$ cat src/rtl/hazard_fwd_ctrl_if.sv
// D-stage decode bundle and hazard/forwarding responses exchanged between
// the pipeline datapath (master) and the hazard controller (slave).
interface hazard_fwd_ctrl_if #(
  parameter int RA_W = 5,
  parameter int TN_W = 2
);
  logic            pipe_en;
  logic [RA_W-1:0] d_rs;
  logic [RA_W-1:0] d_rt;
  logic [TN_W-1:0] d_rs_tuse;
  logic [TN_W-1:0] d_rt_tuse;
  logic [RA_W-1:0] d_a3;
  logic [TN_W-1:0] d_tnew;
  logic [1:0]      d_md_op;
  logic            d_md_use;
  logic            stall;
  logic [1:0]      d_fwd_rs;
  logic [1:0]      d_fwd_rt;
  logic [1:0]      e_fwd_rs;
  logic [1:0]      e_fwd_rt;
  logic            md_busy;

  modport master (
    output pipe_en, d_rs, d_rt, d_rs_tuse, d_rt_tuse, d_a3, d_tnew, d_md_op, d_md_use,
    input  stall, d_fwd_rs, d_fwd_rt, e_fwd_rs, e_fwd_rt, md_busy
  );

  modport slave (
    input  pipe_en, d_rs, d_rt, d_rs_tuse, d_rt_tuse, d_a3, d_tnew, d_md_op, d_md_use,
    output stall, d_fwd_rs, d_fwd_rt, e_fwd_rs, e_fwd_rt, md_busy
  );
endinterface

$ cat src/rtl/hazard_fwd_ctrl.sv
// Hazard/forwarding controller for a 5-stage MIPS pipeline: shadows in-flight
// destinations and Tnew per stage, drives forwarding selects, stall and MD interlock.
module hazard_fwd_ctrl #(
  parameter int RA_W     = 5,
  parameter int TN_W     = 2,
  parameter int CNT_W    = 4,
  parameter int MULT_LAT = 5,
  parameter int DIV_LAT  = 10
) (
  input  logic             clk,
  input  logic             reset_n,
  hazard_fwd_ctrl_if.slave hz
);

  localparam logic [1:0] SRC_RF = 2'd0;
  localparam logic [1:0] SRC_E  = 2'd1;
  localparam logic [1:0] SRC_M  = 2'd2;
  localparam logic [1:0] SRC_W  = 2'd3;

  localparam logic [1:0] MD_MULT = 2'b01;
  localparam logic [1:0] MD_DIV  = 2'b10;

  localparam logic [CNT_W-1:0] MULT_CNT = CNT_W'(MULT_LAT);
  localparam logic [CNT_W-1:0] DIV_CNT  = CNT_W'(DIV_LAT);

  logic [RA_W-1:0]  e_rs_q,   e_rs_d;
  logic [RA_W-1:0]  e_rt_q,   e_rt_d;
  logic [RA_W-1:0]  e_a3_q,   e_a3_d;
  logic [TN_W-1:0]  e_tnew_q, e_tnew_d;
  logic [RA_W-1:0]  m_a3_q,   m_a3_d;
  logic [TN_W-1:0]  m_tnew_q, m_tnew_d;
  logic [RA_W-1:0]  w_a3_q,   w_a3_d;
  logic [CNT_W-1:0] md_cnt_q, md_cnt_d;

  logic stall;
  logic md_busy;
  logic advance;

  // Only the nearest in-flight producer of r matters; an older stage holds stale data.
  function automatic logic port_stall(
    input logic [RA_W-1:0] r,
    input logic [TN_W-1:0] tuse,
    input logic [RA_W-1:0] ea3,
    input logic [TN_W-1:0] etn,
    input logic [RA_W-1:0] ma3,
    input logic [TN_W-1:0] mtn
  );
    if (r == '0)  return 1'b0;
    if (r == ea3) return (tuse < etn);
    if (r == ma3) return (tuse < mtn);
    return 1'b0;
  endfunction

  function automatic logic [1:0] d_sel(
    input logic [RA_W-1:0] r,
    input logic [RA_W-1:0] ea3,
    input logic [TN_W-1:0] etn,
    input logic [RA_W-1:0] ma3,
    input logic [TN_W-1:0] mtn,
    input logic [RA_W-1:0] wa3
  );
    if (r == '0)  return SRC_RF;
    if (r == ea3) return (etn == '0) ? SRC_E : SRC_RF;
    if (r == ma3) return (mtn == '0) ? SRC_M : SRC_RF;
    if (r == wa3) return SRC_W;
    return SRC_RF;
  endfunction

  function automatic logic [1:0] e_sel(
    input logic [RA_W-1:0] r,
    input logic [RA_W-1:0] ma3,
    input logic [TN_W-1:0] mtn,
    input logic [RA_W-1:0] wa3
  );
    if (r == '0)  return SRC_RF;
    if (r == ma3) return (mtn == '0) ? SRC_M : SRC_RF;
    if (r == wa3) return SRC_W;
    return SRC_RF;
  endfunction

  function automatic logic [TN_W-1:0] sat_dec(input logic [TN_W-1:0] v);
    return (v == '0) ? '0 : v - TN_W'(1);
  endfunction

  assign md_busy = (md_cnt_q != '0);

  assign stall = port_stall(hz.d_rs, hz.d_rs_tuse, e_a3_q, e_tnew_q, m_a3_q, m_tnew_q)
               | port_stall(hz.d_rt, hz.d_rt_tuse, e_a3_q, e_tnew_q, m_a3_q, m_tnew_q)
               | (hz.d_md_use & md_busy);

  assign advance = hz.pipe_en & ~stall;

  assign hz.stall    = stall;
  assign hz.md_busy  = md_busy;
  assign hz.d_fwd_rs = d_sel(hz.d_rs, e_a3_q, e_tnew_q, m_a3_q, m_tnew_q, w_a3_q);
  assign hz.d_fwd_rt = d_sel(hz.d_rt, e_a3_q, e_tnew_q, m_a3_q, m_tnew_q, w_a3_q);
  assign hz.e_fwd_rs = e_sel(e_rs_q, m_a3_q, m_tnew_q, w_a3_q);
  assign hz.e_fwd_rt = e_sel(e_rt_q, m_a3_q, m_tnew_q, w_a3_q);

  always_comb begin
    e_rs_d   = e_rs_q;
    e_rt_d   = e_rt_q;
    e_a3_d   = e_a3_q;
    e_tnew_d = e_tnew_q;
    m_a3_d   = m_a3_q;
    m_tnew_d = m_tnew_q;
    w_a3_d   = w_a3_q;
    if (hz.pipe_en) begin
      if (stall) begin
        e_rs_d   = '0;
        e_rt_d   = '0;
        e_a3_d   = '0;
        e_tnew_d = '0;
      end else begin
        e_rs_d   = hz.d_rs;
        e_rt_d   = hz.d_rt;
        e_a3_d   = hz.d_a3;
        e_tnew_d = hz.d_tnew;
      end
      m_a3_d   = e_a3_q;
      m_tnew_d = sat_dec(e_tnew_q);
      w_a3_d   = m_a3_q;
    end
  end

  // The MD unit keeps running while the pipeline waits on memory.
  always_comb begin
    md_cnt_d = md_cnt_q;
    if (advance && hz.d_md_op == MD_MULT) begin
      md_cnt_d = MULT_CNT;
    end else if (advance && hz.d_md_op == MD_DIV) begin
      md_cnt_d = DIV_CNT;
    end else if (md_cnt_q != '0) begin
      md_cnt_d = md_cnt_q - CNT_W'(1);
    end
  end

  always_ff @(posedge clk or negedge reset_n) begin
    if (!reset_n) begin
      e_rs_q   <= '0;
      e_rt_q   <= '0;
      e_a3_q   <= '0;
      e_tnew_q <= '0;
      m_a3_q   <= '0;
      m_tnew_q <= '0;
      w_a3_q   <= '0;
      md_cnt_q <= '0;
    end else begin
      e_rs_q   <= e_rs_d;
      e_rt_q   <= e_rt_d;
      e_a3_q   <= e_a3_d;
      e_tnew_q <= e_tnew_d;
      m_a3_q   <= m_a3_d;
      m_tnew_q <= m_tnew_d;
      w_a3_q   <= w_a3_d;
      md_cnt_q <= md_cnt_d;
    end
  end

endmodule

$ cat src/flat_wrapper.sv
// flat-port wrapper written by rule: the top's interface ports become plain ports
module hazard_fwd_ctrl_flat 
#(
  parameter int RA_W     = 5,
  parameter int TN_W     = 2,
  parameter int CNT_W    = 4,
  parameter int MULT_LAT = 5,
  parameter int DIV_LAT  = 10
)
  (clk, reset_n, hz_pipe_en, hz_d_rs, hz_d_rt, hz_d_rs_tuse, hz_d_rt_tuse, hz_d_a3, hz_d_tnew, hz_d_md_op, hz_d_md_use, hz_stall, hz_d_fwd_rs, hz_d_fwd_rt, hz_e_fwd_rs, hz_e_fwd_rt, hz_md_busy);
  hazard_fwd_ctrl_if #(.RA_W(RA_W), .TN_W(TN_W)) hz_i ();
  input  logic clk;
  input  logic reset_n;
  input wire logic [$bits(hz_i.pipe_en)-1:0] hz_pipe_en;
  input wire logic [$bits(hz_i.d_rs)-1:0] hz_d_rs;
  input wire logic [$bits(hz_i.d_rt)-1:0] hz_d_rt;
  input wire logic [$bits(hz_i.d_rs_tuse)-1:0] hz_d_rs_tuse;
  input wire logic [$bits(hz_i.d_rt_tuse)-1:0] hz_d_rt_tuse;
  input wire logic [$bits(hz_i.d_a3)-1:0] hz_d_a3;
  input wire logic [$bits(hz_i.d_tnew)-1:0] hz_d_tnew;
  input wire logic [$bits(hz_i.d_md_op)-1:0] hz_d_md_op;
  input wire logic [$bits(hz_i.d_md_use)-1:0] hz_d_md_use;
  output wire logic [$bits(hz_i.stall)-1:0] hz_stall;
  output wire logic [$bits(hz_i.d_fwd_rs)-1:0] hz_d_fwd_rs;
  output wire logic [$bits(hz_i.d_fwd_rt)-1:0] hz_d_fwd_rt;
  output wire logic [$bits(hz_i.e_fwd_rs)-1:0] hz_e_fwd_rs;
  output wire logic [$bits(hz_i.e_fwd_rt)-1:0] hz_e_fwd_rt;
  output wire logic [$bits(hz_i.md_busy)-1:0] hz_md_busy;
  assign hz_i.pipe_en = hz_pipe_en;
  assign hz_i.d_rs = hz_d_rs;
  assign hz_i.d_rt = hz_d_rt;
  assign hz_i.d_rs_tuse = hz_d_rs_tuse;
  assign hz_i.d_rt_tuse = hz_d_rt_tuse;
  assign hz_i.d_a3 = hz_d_a3;
  assign hz_i.d_tnew = hz_d_tnew;
  assign hz_i.d_md_op = hz_d_md_op;
  assign hz_i.d_md_use = hz_d_md_use;
  assign hz_stall = hz_i.stall;
  assign hz_d_fwd_rs = hz_i.d_fwd_rs;
  assign hz_d_fwd_rt = hz_i.d_fwd_rt;
  assign hz_e_fwd_rs = hz_i.e_fwd_rs;
  assign hz_e_fwd_rt = hz_i.e_fwd_rt;
  assign hz_md_busy = hz_i.md_busy;
  hazard_fwd_ctrl #(.RA_W(RA_W), .TN_W(TN_W), .CNT_W(CNT_W), .MULT_LAT(MULT_LAT), .DIV_LAT(DIV_LAT)) u_core (.clk(clk), .reset_n(reset_n), .hz(hz_i));
endmodule
$ cat config.mk
export PLATFORM = ihp-sg13g2
export DESIGN_NAME = hazard_fwd_ctrl_flat
export DESIGN_NICKNAME = d
export VERILOG_FILES = /design/src/rtl/hazard_fwd_ctrl_if.sv /design/src/rtl/hazard_fwd_ctrl.sv /design/src/flat_wrapper.sv
export SDC_FILE = /design/constraint.sdc
export NUM_CORES = 1
export LEC_CHECK = 0
export ABC_AREA = 1
export BUFFER_PORTS_ARGS = -buffer_cell sg13g2_buf_1
export CORE_MARGIN = 25
export CORE_UTILIZATION = 58
export CTS_CLUSTER_DIAMETER = 200
export CTS_CLUSTER_SIZE = 4
export DETAILED_ROUTE_END_ITERATION = 12
export MAX_ROUTING_LAYER = Metal4
export PLACE_DENSITY = 0.82
export SLEW_MARGIN = 15
export SYNTH_ARGS = -nofsm -noshare
export SYNTH_HDL_FRONTEND = slang
export SYNTH_SLANG_ARGS = --single-unit
$ cat constraint.sdc
create_clock -name clk -period 1.5 [get_ports clk]
set_clock_uncertainty 0.1 [all_clocks]
set_input_delay 0.15 -clock clk [delete_from_list [all_inputs] [get_ports clk]]
set_output_delay 0.15 -clock clk [all_outputs]
set_load 0.02 [all_outputs]
==> results of run 1 <==
layout make-up:
| class | count | area share, % |
|---|---|---|
| multi-input cells | 203 | 45.1 |
| flip-flops and latches | 33 | 34.9 |
| repair buffers | 68 | 12.1 |
| inverters | 37 | 4.30 |
| clock buffers | 9 | 2.77 |
| clock inverters | 7 | 0.807 |
flip-flops by register name (all words and copies together) (netlist names):
register / cells
u_core.e_a3_q: 5
u_core.e_rs_q: 5
u_core.e_rt_q: 5
u_core.e_tnew_q: 2
u_core.m_a3_q: 5
u_core.m_tnew_q: 2
u_core.md_cnt_q: 4
u_core.w_a3_q: 5
how the worst max path moves through the flow:
| stage | to | startpoint | slack (ns) | cells after the start |
|---|---|---|---|---|
| final | hz_d_fwd_rt[1] | u_core.w_a3_q[4] | 0.07 | 6 |
| after global routing | hz_d_fwd_rt[0] | u_core.w_a3_q[4] | -0.01 | 6 |
| after CTS | hz_d_fwd_rt[1] | u_core.w_a3_q[0] | 0.006 | 6 |
| after detailed placement | u_core.e_rs_q[0] | hz_d_rs[4] | 0.03 | 11 |
| after global placement | u_core.e_rs_q[0] | hz_d_rt[1] | 0.08 | 11 |
| after floorplan | u_core.e_rt_q[3] | u_core.e_a3_q[3] | 0.21 | 10 |
kinds of logic (layout without fill, tap and decap cells):
logic type | after synthesis | after routing | share of synthesized area, %
and+or+nand+nor | 106 | 106 | 23.7
xor gates and xnor gates | 43 | 43 | 15.5
buffers and inverters | 43 | 121 | 7.67
DFF | 33 | 33 | 40.2
AOI/OAI and AO/OA | 54 | 54 | 12.9
timing repair:
action	in CTS	in global routing
pin swaps	0	3
hold buffers	7	0
endpoints found under the setup margin	2	23
setup buffers	0	3
endpoints found under the hold margin	7	0
gates resized for setup	4	22
metrics by stage:
step	utilization, %	hold WS (ns)	cell area (um^2)	TNS, ns	setup WS, ns
floorplan	-	0.143	4020	0	0.209
global route	72.1	0.0227	4720	-0.0333	-0.0129
finish	72.1	0.0393	4720	0	0.0672
detailed placement	66.2	0.205	4340	0	0.0324
CTS	70.6	0.0257	4630	0	0.00648
global placement	66.2	0.199	4340	0	0.0820
power by group through the flow:
stage	sequential (mW)	clock, mW	combinational [mW]
floorplan	1.55	0	0.506
detailed placement	1.61	0	0.665
global placement	1.60	0	0.647
global route	1.63	0.509	0.785
CTS	1.60	0.467	0.681
finish	1.61	0.458	0.707
per-layer routing:
layer / vias to the layer above / track usage, % / share of wire, %
Metal4: 0 / 0 / 3.4
Metal2: 852 / 16.1 / 52
Metal1: 1083 / - / -
Metal5: - / - / 0
Metal3: 57 / 10.4 / 44
critical path, stage by stage, from the launching register on:
cell and delay, ns:
dfrbpq_2 0.24, xor2_1 0.13, nor4_2 0.16, nand3_1 0.14, o21ai_1 0.07, and3_1 0.13, buf_2 0.10
cell usage in the layout, fill, tap and decap left out, types with 2 or more instances in the layout:
cell and count:
nor2_2 2, nor3_1 7, nor4_2 3, dfrbpq_1 16, nand4_1 4, and3_1 2, xnor2_1 22, and2_1 4
a21oi_1 13, inv_1 43, buf_1 56, nor3_2 3, nor2b_2 2, a21o_1 2, o21ai_1 30, nand2_1 29
xor2_1 21, nand2_2 13, buf_4 10, nor2_1 21, dfrbpq_2 17, nand3_1 10, dlygate4sd3_1 7, buf_2 4
a22oi_1 8
==> flow_summary.ini, run 1 <==
[timing]
finalCriticalPeriod_ns = 1.43
slew_headroom_pct = 89.8
rsz0062_at_grt = true
worstMarginPinSlew_ns = 0.256
slew_violations = 0
fmax_ghz = 0.698
hold_viol_final = 0
drv_fanout = 0
setup_viol = 0
fin_crit_sh_pct = 95.5

[yosys]
ys_seq_area_share_pct = 40.2
synth_top_cell_area_share_pct = 40.2
synth_common_cells = inv_1 (37), dfrbpq_1 (33), o21ai_1 (30)
yosysMostFrequentCell = inv_1
syn-cell-area_mm2 = 0.00402
synthDistinctLibCells = 29
netlist_instances = 279
synth_ff_type = dfrbpq_1
synth-seq-cells = 33
avgSynthCellArea_um2 = 14.4
syn-num-nets = 306
yosys-top-cells-area = dfrbpq_1 (40%), xnor2_1 (7.9%), xor2_1 (7.6%)
synth_top_cell_by_area = dfrbpq_1
ys_warn_count = 1

[power]
p_sw_mw = 0.769
p_int_mw = 2.01
p_clk_share_pct = 16.5
power_frac_seq_pct = 58.0
p_total_mw = 2.78
p_per_area_mw_per_mm2 = 588
p_leak_nw = 142
p_sw_share_pct = 27.7
vdd_ir_drop_max_mv = 11.2
p_comb_share_pct = 25.5

[die]
die_area_mm2 = 0.0178
initial_core_util_pct = 61.4
num_rows = 21
tapCellCount = 0
die_h_um = 133
ios = 37
die_w_um = 133
core_mm2 = 0.00655

[critical_path]
end_kind = primary output
arrival_ns = 1.18
cp.required_ns = 1.25
ff2ff_setup_slack_ns = 0.09
r2r_cells = 10
critPathKind = flop to primary output
regToRegStartpoint = u_core.e_a3_q[1]
reg2reg_to = u_core.e_rt_q[4]
path_max_fanout = 5
start_kind = flop

[routing]
wl_per_cell_um = 22.7
antenna_left = 0
wl_mm = 8.09
firstDrtPassIters = 5
via_count = 1992
drc = 0
route.metal3.wl_mm = 3.58
dr_wl_metal4_um = 274
drtIter0Drc = 153
via_per_inst = 5.58
metal2_length_mm = 4.24

[layout]
area_growth_syn_to_layout_pct = 17.5
multi_input_area_mm2 = 0.00213
drive_gt1_share_pct = 16.0
nFillCells = 305
num_antenna_cells = 0
final_net_count = 379
fin_cells = 357
seq_area_mm2 = 0.00165

[cts]
cts_root_buf = buf_4
cts_max_level = 3
clkSinkCount = 33
clkTransAtPathRegs_ns = 0.04
insertion_delay_ns = 0.22
cts_made_buffers = 9
cts_tree = built
cts_buffer_depth = 2

[global_route]
grt-ovfl-total = 0
grt_pass1_wl_mm = 12.9
grt_max_degree = 9
grt_pass1_vias = 2029
antenna_found_initial = 0
grt_use_total_pct = 8.97

[min_path]
whs_endpoint = u_core.e_rs_q[1]
whs_path_depth = 3
hold_start = hz_d_rs[1]
hold_class = input pin to flop

[place]
hpwl_mm = 6.42
place.port_buffers = 36
gp_congestion = 0.640
place_inst = 331

[run]
drv_cap = 0

[outcome]
status = completed
Power figures use the tool's default switching activity.
==> inputs of run 2 (changes only) <==
- ABC_AREA: 1 -> default
- CORE_MARGIN: 25 -> 20
- GPL_ROUTABILITY_DRIVEN: default -> 1
==> flow_summary.ini, run 2 <==
[outcome]
status = finished with violations
violations = setup timing

[power]
p_leak_nw = 133
p_int_mw = 2.19
p_per_area_mw_per_mm2 = 583
p_clk_share_pct = 14.9
p_comb_share_pct = 32.9
vdd_ir_drop_max_mv = 11.5
p_sw_mw = 0.837
power_frac_seq_pct = 52.2
p_sw_share_pct = 27.6

[critical_path]
ff2ff_setup_slack_ns = -0.05
cp_num_buf_inv = 2
crit_family = simple AND/OR/NAND/NOR gates
critPathKind = flop to primary output
critPathSlowestCell = dfrbpq_2
cp.required_ns = 1.25
end_kind = primary output
crit_chain = xnor2_1, nand3_1, or2_1, a221oi_1, or4_1, buf_8, buf_16
max_stage_delay_ns = 0.20
r2r_cells = 8
regToRegStartpoint = u_core.e_a3_q[3]
arrival_ns = 1.32
path_max_fanout = 3
start_kind = flop
reg2reg_to = u_core.md_cnt_q[3]

[timing]
worstMarginPinSlew_ns = 0.287
setup_viol = 18
slew_violations = 0
drv_fanout = 0
slew_headroom_pct = 88.5
rsz0062_at_grt = true
hold_viol_final = 0
holdWs_ns = 0.00979
setup_ws_ns = -0.0703
fin_crit_sh_pct = 105
fmax_ghz = 0.637
finalCriticalPeriod_ns = 1.57

[yosys]
yosysMostFrequentCell = dfrbpq_1
synth-seq-cells = 33
synthDistinctLibCells = 28
synth-compound-area-share_pct = 7.43
yosys-top-cells-area = dfrbpq_1 (39%), xor2_1 (11%), xnor2_1 (6.6%)
synth_ff_type = dfrbpq_1
ys_seq_area_share_pct = 38.9
syn-num-nets = 292
ys_warn_count = 1
synth_common_cells = dfrbpq_1 (33), xor2_1 (31), nand2_1 (26)
synth_top_cell_area_share_pct = 38.9
synthXorXnorAreaFrac_pct = 17.5
synth_simple_gate_area_share_pct = 25.4
syn-cell-area_mm2 = 0.00415
synth_comb_area_leader = simple AND/OR/NAND/NOR gates
netlist_instances = 265
avgSynthCellArea_um2 = 15.7
synth_top_cell_by_area = dfrbpq_1
synth.area.mux_share_pct = 5.68

[global_route]
antenna_found_initial = 0
grt-ovfl-total = 0
grt_pass1_vias = 2160
grt_use_total_pct = 10.8
grt_max_degree = 9
grt_pass1_wl_mm = 13.7

[routing]
drc = 0
wl_per_cell_um = 23.9
route.metal3.wl_mm = 3.89
wl_mm = 8.99
via_per_inst = 5.91
dr_wl_metal4_um = 474
drtIter0Drc = 139
firstDrtPassIters = 4
metal2_length_mm = 4.63
via_count = 2224
antenna_left = 0

[cts]
clkTransAtPathRegs_ns = 0.04
cts_root_buf = buf_4
cts_made_buffers = 9
cts_buffer_depth = 2
cts_max_level = 3
cts_tree = built
insertion_delay_ns = 0.22
clkSinkCount = 33

[min_path]
hold_start = hz_d_a3[1]
whs_endpoint = u_core.e_a3_q[1]
whs_path_depth = 3
hold_class = input pin to flop

[run]
drv_cap = 0

[die]
core_mm2 = 0.00667
tapCellCount = 0
initial_core_util_pct = 62.3
die_area_mm2 = 0.0155
die_w_um = 125
die_h_um = 125
num_rows = 21
ios = 37

[layout]
mostFrequentLayoutCells = buf_1 (81), xor2_1 (31), nand2_1 (25)
drive_gt1_share_pct = 14.1
final_net_count = 398
num_antenna_cells = 0
design_area_mm2 = 0.00519
area_growth_syn_to_layout_pct = 24.9
final_common_cell = buf_1

[place]
dpl_cell_area_mm2 = 0.00474
place.port_buffers = 36
hpwl_mm = 6.87
gp_congestion = 0.672
==> run 2: cell count changes after synthesis, sizes merged, moves of 8 or more <==
cell    before  now
a21oi       14    6
nor2        23   14
nand2b       2   22
mux2         0   13
xor2        21   31
nand2       42   26
o21ai       30   22
inv         37   10
==> run 2: power by group through the flow <==
stage	clock network, mW	logic [mW]	registers [mW]
floorplan	0	0.642	1.54
global placement	0	0.837	1.57
detailed placement	0	0.868	1.58
CTS	0.452	0.952	1.57
global route	0.490	1.08	1.60
finish	0.450	0.996	1.58
==> run 2: per-layer routing <==
layer / share of wire [%] / GRT usage (%) / vias up
Metal3: 43 / 12.2 / 82
Metal5: 0 / - / -
Metal4: 5.3 / 0 / 0
Metal2: 51 / 19.7 / 1005
Metal1: - / - / 1137
==> run 2: layout make-up <==
class / count / area [um^2]
multi-input combinational: 209 / 2350
sequential: 33 / 1640
fill: 270 / 1480
timing repair buffer: 108 / 974
clock buffer: 9 / 131
inverter: 10 / 54.4
clock inverter: 7 / 38.1
==> run 2: kinds of logic (layout without fill, tap and decap cells) <==
| group | count (synthesis) | after routing |
|---|---|---|
| AND/OR/NAND/NOR | 114 | 114 |
| XOR/XNOR | 50 | 50 |
| flip-flops | 33 | 33 |
| AO/OA/AOI/OAI | 32 | 32 |
| buffers and inverters | 23 | 134 |
| multiplexers | 13 | 13 |
==> run 2: worst max-delay path by stage <==
stage / startpoint / end / slack, ns / cells past startpoint
CTS: u_core.e_a3_q[0] / hz_stall / -0.08 / 7
floorplan: u_core.e_a3_q[0] / u_core.md_cnt_q[3] / 0.08 / 8
global route: u_core.e_a3_q[3] / hz_stall / -0.16 / 7
finish: u_core.e_a3_q[3] / hz_stall / -0.07 / 7
detailed placement: hz_d_rt[4] / u_core.e_a3_q[2] / -0.1 / 9
global placement: hz_d_rt[1] / hz_stall / -0.06 / 8
==> run 2: what timing repair did <==
item,in CTS,in global routing
setup buffers,6,1
pin swaps,13,7
endpoints found under the setup margin,24,28
hold buffers,2,1
hold endpoints to repair,2,1
resized for setup,28,16
==> run 2: worst min-delay path: stages <==
cell and delay (ns):
buf_1 0.05, nand2_1 0.04, o21ai_1 0.05
==> run 2: metrics by stage <==
| stage | util, % | power, mW | TNS (ns) | instances | worst slack [ns] |
|---|---|---|---|---|---|
| global placement | 71.1 | 2.41 | -0.762 | 351 | -0.0575 |
| global route | 77.8 | 3.17 | -2.88 | 376 | -0.157 |
| finish | 77.8 | 3.03 | -0.502 | 376 | -0.0703 |
| CTS | 76.7 | 2.98 | -1.09 | 375 | -0.0848 |
| floorplan | - | 2.18 | 0 | 265 | 0.0799 |
| detailed placement | 71.1 | 2.44 | -1.68 | 351 | -0.0984 |
==> inputs of run 3 (changes only) <==
- CELL_PAD_IN_SITES_DETAIL_PLACEMENT: default -> 2
- CELL_PAD_IN_SITES_GLOBAL_PLACEMENT: default -> 2
- CORE_UTILIZATION: 58 -> 38
- PLACE_DENSITY: 0.82 -> default
- PLACE_DENSITY_LB_ADDON: default -> 0.1
==> flow_summary.ini, run 3 (synthesis gave the netlist of run 2 again) <==
[critical_path]
end_kind = primary output
max_stage_delay_ns = 0.21
cp.required_ns = 1.25
path_common_cell = buf_2
path_max_fanout = 3
crit_family = buffers and inverters
crit_chain = buf_2, xor2_1, nor3_2, nand3_1, buf_2, nand2b_1, a221oi_1, buf_2
start_kind = flop
arrival_ns = 1.49
critPathSlowestCell = a221oi_1
cp_num_buf_inv = 3
critPathKind = flop to primary output
critPathLaunch = u_core.m_a3_q[1]
regToRegStartpoint = u_core.m_a3_q[1]

[routing]
dr_wl_metal4_um = 454
wl_per_cell_um = 31.8
antenna_left = 0
via_count = 2365
metal2_length_mm = 7.43
drtIter0Drc = 149
route.metal3.wl_mm = 4.63
wl_mm = 12.5
via_per_inst = 6.00
top_layer_used = Metal4
drc = 0
firstDrtPassIters = 4

[power]
p_int_mw = 2.26
p_clk_share_pct = 14.8
vdd_ir_drop_max_mv = 4.69
p_per_area_mw_per_mm2 = 592
p_total_mw = 3.22
p_sw_mw = 0.951
p_leak_nw = 326
power_frac_seq_pct = 49.3
p_sw_share_pct = 29.6
p_comb_share_pct = 36.0

[layout]
final_net_count = 416
num_antenna_cells = 0
final_common_cell = buf_1
drive_gt1_share_pct = 16.8
nFillCells = 658
mostFrequentLayoutCells = buf_1 (91), xor2_1 (31), nand2_1 (26), nand2b_1 (22), o21ai_1 (22)
area_growth_syn_to_layout_pct = 30.8

[timing]
fin_crit_sh_pct = 116
hold_viol_final = 0
slew_violations = 0
setup_viol = 27
worstMarginPinSlew_ns = 0.243
finalCriticalPeriod_ns = 1.74
setup_ws_ns = -0.245
rsz0062_at_grt = true
fmax_ghz = 0.573
slew_headroom_pct = 90.3
drv_fanout = 0
setup_tns_ns = -3.70

[die]
num_rows = 26
tapCellCount = 0
die_w_um = 145
initial_core_util_pct = 40.6
core_mm2 = 0.0102
die_h_um = 145
ios = 37
die_area_mm2 = 0.0209

[place]
gp_congestion = 0.634
hpwl_mm = 8.22
place.port_buffers = 36

[cts]
insertion_delay_ns = 0.23
cts_made_buffers = 9
cts_buffer_depth = 2
cts_root_buf = buf_4
clkSinkCount = 33
cts_max_level = 3
clkTransAtPathRegs_ns = 0.04
cts_tree = built

[global_route]
grt_use_total_pct = 10.2
grt_max_degree = 9
grt_pass1_vias = 2473
grt_pass1_wl_mm = 17.1
antenna_found_initial = 0
grt-ovfl-total = 0

[min_path]
hold_class = input pin to flop
hold_start = hz_d_a3[3]

[outcome]
violations = setup timing
status = finished with violations

[run]
drv_cap = 0
-- run 3: changes by cell type in the layout (fill, tap and decap cells not counted), sizes merged --
cell	delta
buf	+17
dlygate4sd3	+1
-- run 3: layout make-up --
type / count / area (um^2) / share of cell area (%)
timing repair buffer: 126 / 1180 / 21.7
clock inverter: 7 / 38.1 / 0.701
clock buffer: 9 / 131 / 2.40
inverter: 10 / 54.4 / 1.00
sequential: 33 / 1640 / 30.2
multi-input combinational: 209 / 2390 / 44.0
-- run 3: power groups by stage --
stage / clock network (mW) / registers (mW) / logic, mW
detailed placement: 0 / 1.58 / 0.911
finish: 0.475 / 1.58 / 1.16
floorplan: 0 / 1.54 / 0.642
CTS: 0.480 / 1.58 / 1.04
global route: 0.520 / 1.60 / 1.25
global placement: 0 / 1.58 / 0.879
-- run 3: layer usage --
metal   up-vias  GRT usage, %
Metal2     1134          19.9
Metal5        -             -
Metal1     1169             -
Metal3       62          10.2
Metal4        0         0.373
-- run 3: stage by stage --
step	worst slack [ns]	std cells	hold WS [ns]	utilization [%]	area, um^2
finish	-0.245	394	0.00627	53.1	5430
global route	-0.403	394	0.0102	53.1	5430
CTS	-0.158	391	0.00281	51.7	5290
detailed placement	-0.185	359	0.226	47.0	4810
global placement	-0.157	359	0.220	47.0	4810
floorplan	0.0799	265	0.147	-	4150
-- run 3: worst reg2reg max path, stage by stage, from the launching register on --
cell      delay, ns
dfrbpq_2       0.20
buf_2          0.10
xor2_1         0.11
nor3_2         0.12
nand3_1        0.16
buf_1          0.12
nor4_2         0.12
or4_1          0.15
buf_1          0.10
buf_8          0.09
or2_1          0.09
and4_1         0.16
-- run 3: final timing paths --
path | to | slack (ns) | cells past startpoint
max in group asynchronous | u_core.e_rt_q[3] | 0.77 | 3
min in group asynchronous | u_core.md_cnt_q[0] | 0.07 | 1
hold reg to reg | u_core.e_rt_q[4] | 0.25 | 2
setup reg to reg | u_core.md_cnt_q[1] | -0.21 | 11
hold / removal | u_core.e_a3_q[3] | 0.006 | 3
setup / recovery | hz_d_fwd_rs[1] | -0.24 | 8
-- run 3: timing repair --
item / in CTS / in global routing
hold buffers: 4 / 0
setup buffers: 12 / 8
gates resized for setup: 32 / 28
endpoints found under the setup margin: 27 / 29
cloned: 0 / 0
pin swaps: 15 / 13
endpoints found under the hold margin: 4 / 0
